## config.mk

```make
export PLATFORM = ihp-sg13g2
export DESIGN_NAME = hazard_ctrl_flat
export DESIGN_NICKNAME = d
export VERILOG_FILES = /design/src/rtl/hazard_ctrl_if.sv /design/src/rtl/hazard_ctrl.sv /design/src/flat_wrapper.sv
export SDC_FILE = /design/constraint.sdc
export NUM_CORES = 1
export LEC_CHECK = 0
export BUFFER_PORTS_ARGS = -buffer_cell sg13g2_buf_2
export CAP_MARGIN = 20
export CORE_UTILIZATION = 40
export CTS_CLUSTER_DIAMETER = 60
export CTS_CLUSTER_SIZE = 4
export DETAILED_ROUTE_END_ITERATION = 10
export SKIP_LAST_GASP = 1
export SYNTH_ARGS = -nofsm -noshare
export SYNTH_HDL_FRONTEND = slang
export SYNTH_SLANG_ARGS = --single-unit
```

## constraint.sdc

```tcl
create_clock -name clk -period 1.7 [get_ports clk]
set_clock_uncertainty 0.05 [all_clocks]
set_input_delay 0.34 -clock clk [delete_from_list [all_inputs] [get_ports clk]]
set_output_delay 0.34 -clock clk [all_outputs]
set_load 0.02 [all_outputs]
```

## src/rtl/hazard_ctrl_if.sv

```systemverilog
// rtl/hazard_ctrl_if.sv - ID decode/redirect inputs and stall/flush/forward controls of hazard_ctrl
interface hazard_ctrl_if;
    logic       id_valid;
    logic [4:0] id_rs1;
    logic [4:0] id_rs2;
    logic       id_rs1_used;
    logic       id_rs2_used;
    logic [4:0] id_rd;
    logic       id_regwr;
    logic       id_load;
    logic       m_pcsrc;
    logic       stall;
    logic       flush;
    logic [1:0] fwd_a;
    logic [1:0] fwd_b;

    modport master (
        output id_valid, id_rs1, id_rs2, id_rs1_used, id_rs2_used,
               id_rd, id_regwr, id_load, m_pcsrc,
        input  stall, flush, fwd_a, fwd_b
    );

    modport slave (
        input  id_valid, id_rs1, id_rs2, id_rs1_used, id_rs2_used,
               id_rd, id_regwr, id_load, m_pcsrc,
        output stall, flush, fwd_a, fwd_b
    );
endinterface

```

## src/rtl/hazard_ctrl.sv

```systemverilog
// rtl/hazard_ctrl.sv - scoreboard-based stall/flush/forward controller for the 5-stage core
// HAZARD_FWD_EN: compile in the forwarding network (load-use-only stalls, live fwd_a/fwd_b)
module hazard_ctrl #(
    parameter int SAT_W = 16
) (
    input  logic             clk,
    input  logic             clr,
    hazard_ctrl_if.slave     hz,
    output logic [SAT_W-1:0] stall_count,
    output logic [SAT_W-1:0] flush_count
);
    typedef struct packed {
        logic       valid;
        logic [4:0] rd;
        logic       load;
    } slot_t;

    slot_t sb_ex, sb_m, sb_wb;
    logic  issue;
    logic  stall_raw;
    logic  ex_hit;
    logic  m_hit;

    function automatic logic src_match(input slot_t s, input logic used, input logic [4:0] addr);
        return used && (addr != 5'd0) && s.valid && (s.rd == addr);
    endfunction

    assign ex_hit = src_match(sb_ex, hz.id_rs1_used, hz.id_rs1)
                  | src_match(sb_ex, hz.id_rs2_used, hz.id_rs2);
    assign m_hit  = src_match(sb_m, hz.id_rs1_used, hz.id_rs1)
                  | src_match(sb_m, hz.id_rs2_used, hz.id_rs2);

`ifdef HAZARD_FWD_EN
    logic [4:0] ex_rs1, ex_rs2;
    logic       ex_rs1_used, ex_rs2_used;

    // M wins over WB; a load still in M has no data yet, so it cannot be the source
    function automatic logic [1:0] fwd_sel(input slot_t m_slot, input slot_t wb_slot,
                                           input logic used, input logic [4:0] addr);
        if (src_match(m_slot, used, addr) && !m_slot.load) return 2'b01;
        if (src_match(wb_slot, used, addr))                return 2'b10;
        return 2'b00;
    endfunction

    assign stall_raw = ex_hit & sb_ex.load;
    assign hz.fwd_a  = clr ? 2'b00 : fwd_sel(sb_m, sb_wb, ex_rs1_used, ex_rs1);
    assign hz.fwd_b  = clr ? 2'b00 : fwd_sel(sb_m, sb_wb, ex_rs2_used, ex_rs2);

    wire unused_fwd = m_hit ^ sb_wb.load;

    always_ff @(negedge clk) begin
        if (clr) begin
            ex_rs1      <= 5'd0;
            ex_rs2      <= 5'd0;
            ex_rs1_used <= 1'b0;
            ex_rs2_used <= 1'b0;
        end else begin
            ex_rs1      <= hz.id_rs1;
            ex_rs2      <= hz.id_rs2;
            ex_rs1_used <= issue & hz.id_rs1_used;
            ex_rs2_used <= issue & hz.id_rs2_used;
        end
    end
`else
    assign stall_raw = ex_hit | m_hit;
    assign hz.fwd_a  = 2'b00;
    assign hz.fwd_b  = 2'b00;

    wire unused_nofwd = ^sb_wb;
`endif

    // Redirect beats any dependency; reset masks every control
    assign hz.flush = hz.m_pcsrc & ~clr;
    assign hz.stall = hz.id_valid & stall_raw & ~hz.m_pcsrc & ~clr;
    assign issue    = hz.id_valid & ~hz.stall & ~hz.flush;

    always_ff @(negedge clk) begin
        if (clr) begin
            sb_ex       <= '0;
            sb_m        <= '0;
            sb_wb       <= '0;
            stall_count <= '0;
            flush_count <= '0;
        end else begin
            sb_wb <= sb_m;
            sb_m  <= hz.flush ? '0 : sb_ex;
            sb_ex <= issue ? {hz.id_regwr & (hz.id_rd != 5'd0), hz.id_rd, hz.id_load} : '0;
            if (hz.stall && !(&stall_count)) stall_count <= stall_count + 1'b1;
            if (hz.flush && !(&flush_count)) flush_count <= flush_count + 1'b1;
        end
    end
endmodule

```

## src/flat_wrapper.sv

```systemverilog
// flat-port wrapper written by rule: the top's interface ports become plain ports
module hazard_ctrl_flat 
#(
    parameter int SAT_W = 16
)
  (clk, clr, stall_count, flush_count, hz_id_valid, hz_id_rs1, hz_id_rs2, hz_id_rs1_used, hz_id_rs2_used, hz_id_rd, hz_id_regwr, hz_id_load, hz_m_pcsrc, hz_stall, hz_flush, hz_fwd_a, hz_fwd_b);
  hazard_ctrl_if hz_i ();
  input  logic clk;
  input  logic clr;
  output logic [SAT_W-1:0] stall_count;
  output logic [SAT_W-1:0] flush_count;
  input wire logic [$bits(hz_i.id_valid)-1:0] hz_id_valid;
  input wire logic [$bits(hz_i.id_rs1)-1:0] hz_id_rs1;
  input wire logic [$bits(hz_i.id_rs2)-1:0] hz_id_rs2;
  input wire logic [$bits(hz_i.id_rs1_used)-1:0] hz_id_rs1_used;
  input wire logic [$bits(hz_i.id_rs2_used)-1:0] hz_id_rs2_used;
  input wire logic [$bits(hz_i.id_rd)-1:0] hz_id_rd;
  input wire logic [$bits(hz_i.id_regwr)-1:0] hz_id_regwr;
  input wire logic [$bits(hz_i.id_load)-1:0] hz_id_load;
  input wire logic [$bits(hz_i.m_pcsrc)-1:0] hz_m_pcsrc;
  output wire logic [$bits(hz_i.stall)-1:0] hz_stall;
  output wire logic [$bits(hz_i.flush)-1:0] hz_flush;
  output wire logic [$bits(hz_i.fwd_a)-1:0] hz_fwd_a;
  output wire logic [$bits(hz_i.fwd_b)-1:0] hz_fwd_b;
  assign hz_i.id_valid = hz_id_valid;
  assign hz_i.id_rs1 = hz_id_rs1;
  assign hz_i.id_rs2 = hz_id_rs2;
  assign hz_i.id_rs1_used = hz_id_rs1_used;
  assign hz_i.id_rs2_used = hz_id_rs2_used;
  assign hz_i.id_rd = hz_id_rd;
  assign hz_i.id_regwr = hz_id_regwr;
  assign hz_i.id_load = hz_id_load;
  assign hz_i.m_pcsrc = hz_m_pcsrc;
  assign hz_stall = hz_i.stall;
  assign hz_flush = hz_i.flush;
  assign hz_fwd_a = hz_i.fwd_a;
  assign hz_fwd_b = hz_i.fwd_b;
  hazard_ctrl #(.SAT_W(SAT_W)) u_core (.clk(clk), .clr(clr), .hz(hz_i), .stall_count(stall_count), .flush_count(flush_count));
endmodule
```

==> key figures <==
Status
  • Outcome: complete, but fails checks
  • Failing checks: setup timing

STA
  • Final Hold Viols: 0
  • # setup viols final: 69
  • RSZ-0062 raised after global routing: true
  • Worst hold slack: 0.229 ns
  • Max-slew violations: 0
  • Least-Margin Pin Slew: 0.207 ns
  • Final WS setup: -0.846 ns
  • Max-fanout violation count: 0
  • Rel. slew slack: 0.918

Die
  • Tap Count: 0
  • Die W: 139 um
  • Die area: 0.0193 mm2
  • Ports: 61
  • Die Ht: 139 um
  • Row count: 27
  • Core area: 0.0106 mm2
  • Initial Util: 0.409

Route
  • WL/cell: 18.8 um
  • Via Count: 2338
  • Final WL: 9310 um
  • WL Metal2: 5490 um
  • Final ANT Viol Nets: 0
  • Metal4 wire length: 216 um
  • Drt drc: 0
  • Initial DRC Count: 121
  • Drt pass-1 iters: 4
  • Post-DR vias/cell: 4.72
  • Metal3 wire len: 3600 um

Worst setup path
  • Bufs and invs on worst path: 3
  • R2r setup slk: 0.07 ns
  • Crit path required time: 1.31 ns
  • Reg-to-Reg End: u_core.stall_count[12]
  • Crit-path max cell delay: 0.20 ns
  • Top cell by count, worst path: buf_1
  • Crit path max fanout: 2
  • Arrival time worst endpoint: 2.16 ns
  • Crit Path Category: flip-flop to primary output
  • CP top delay family: simple AND/OR/NAND/NOR gates
  • CP max-delay cell: dfrbpq_2
  • Setup crit start kind: flip-flop
  • Worst r2r src: u_core.stall_count[8]
  • R2r worst-path depth: 12
  • Critical path, cell by cell: xnor2_1 -> nand4_1 -> nor4_2 -> o21ai_1 -> buf_1 -> and2_2 -> buf_1 -> nor2_2 -> buf_8
  • CP endpoint kind: primary output

CTS
  • Post-CTS Hold Buffers: 0
  • CTS tree: done
  • Skew-Pair Late Insertion Delay: 0.23 ns
  • CTS buffer count: 9
  • Clk root buf: buf_4
  • Clock transition at the registers of the reported paths: 0.03 ns
  • CTS max path bufs: 2
  • H-tree level count: 3
  • Clk sinks: 44

Power
  • Power Density: 313 mW/mm2
  • Peak VDD IR: 3350 uV
  • Leakage power: 271 nW

Yosys
  • Post-synth top area cell: dfrbpq_1
  • #FFs+latches synth: 44
  • Yosys warnings: 1
  • Sequential area share after synthesis: 0.498
  • Mapped cell area: 0.00433 mm2
  • Post-synthesis instance total: 257
  • Synth area leaders: dfrbpq_1 50%, xnor2_1 6.0%, nor2_1 5.4%, xor2_1 5.4%, and2_1 4.6%
  • Synth cell count leaders: 44 x dfrbpq_1, 32 x nor2_1, 22 x and2_1
  • Avg Inst Size Synth: 16.9 um2
  • Count leader, synth: dfrbpq_1
  • Yosys cell types: 27
  • Main flop type after synthesis: dfrbpq_1
  • Area share of the largest cell type after synthesis: 0.498

Final layout
  • Antenna cells: 0
  • Finished Core Util: 0.673
  • Layout Nets: 516
  • Share of post-route cells with drive strength above 1: 0.253
  • Area growth, synth to finish: 64.5%

GRT
  • Grt Metal3 use: 0.0922
  • Vias in the first global route: 2390
  • Total grt overflow: 0
  • Maximum number of pins on one net before global-route repair: 9
  • GR Util Metal4: 0
  • Initial antenna violation count: 0
  • First-pass GRT wire length: 14900 um
  • Tot GR Track Use: 0.0674
  • Metal2 usage: 0.190
  • GR peak layer: Metal2

Hold path
  • Hold wc startpoint: u_core.sb_ex[6]
  • Worst hold path endpoint: u_core.sb_m[6]
  • Hold Path Stages: 1
  • Worst min path class: flip-flop to flip-flop

Flow run
  • Max Cap Viol: 0

Placed design
  • GP Congestion: 0.534
  • DP Wirelength: 6460 um
  • Pre-CTS WS: -0.918 ns
  • I/O Buffers: 55
routing by layer:
metal / vias up / part of all wire
Metal1: 1328 / -
Metal2: 964 / 0.59
Metal3: 46 / 0.39
Metal4: 0 / 0.023
Metal5: - / 0
logic make-up (layout without fill, tap and decap cells):
kind of cell	count (synthesis)	count (layout)	share of synthesized area
compound gates	24	24	0.0557
other cells	2	48	0.00335
buf+inv	26	218	0.0419
xor+xnor	34	34	0.114
simple gates	121	121	0.262
flops	44	44	0.498
mux	6	6	0.0251
timing repair:
action	4_1_cts	5_1_grt
pin swaps	21	13
setup endpoints to repair	69	71
resized for setup	85	21
setup buffers	51	10
flip-flops by register name, indices dropped and copies added (netlist names):
name / cells
u_core.stall_count: 16
u_core.sb_m: 6
u_core.sb_ex: 6
u_core.flush_count: 16
how the worst max path moves through the flow:
stage	startpoint	to	slack, ns	depth (start not counted)
floorplan	hz_id_rs1[3]	u_core.stall_count[9]	-0.65	8
global placement	hz_id_rs1[2]	u_core.stall_count[1]	-0.91	10
detailed placement	hz_id_rs2[4]	u_core.stall_count[1]	-0.92	10
CTS	u_core.sb_m[4]	hz_stall	-0.87	9
global route	u_core.sb_ex[2]	hz_stall	-0.99	9
finish	u_core.sb_m[5]	hz_stall	-0.85	9
per-stage QoR:
stage / total power [mW] / cells / instance area (um2) / TNS (ns)
after floorplan: 1.60 / 303 / 4760 / -15.59
after global placement: 1.64 / 398 / 5490 / -24.32
after detailed placement: 1.64 / 398 / 5490 / -24.84
after CTS: 2.22 / 488 / 6810 / -17.64
after global routing: 2.35 / 495 / 7130 / -20.22
final: 2.23 / 495 / 7130 / -16.48
area by class of cell:
| class | instances | area (um2) |
|---|---|---|
| multi-input cells | 185 | 2080 |
| inverters | 14 | 88.9 |
| clock buffers | 9 | 131 |
| clock inverters | 48 | 261 |
| flip-flops and latches | 44 | 2220 |
| tie cells | 48 | 348 |
| repair buffers | 147 | 2000 |
| fillers | 537 | 3460 |
layout by cell type (no fill, tap or decap), types with 6 or more instances in the layout:
| cell type | count |
|---|---|
| buf_1 | 85 |
| inv_1 | 61 |
| tiehi | 44 |
| buf_8 | 43 |
| dfrbpq_2 | 35 |
| nor2_1 | 28 |
| and2_1 | 21 |
| xnor2_1 | 18 |
| xor2_1 | 16 |
| nand4_1 | 13 |
| nand3_1 | 13 |
| buf_2 | 12 |
| buf_4 | 11 |
| a21oi_1 | 10 |
| dfrbpq_1 | 9 |
| o21ai_1 | 7 |
| nor4_2 | 6 |
| and4_1 | 6 |
| nand2_1 | 6 |
| mux2_1 | 6 |
power by group:
group / internal [mW] / switching (mW)
sequential: 1.42 / 0.00419
clock: 0.283 / 0.384
combinational: 0.0790 / 0.0658
total: 1.78 / 0.454
(Power assumes the default switching activity.)
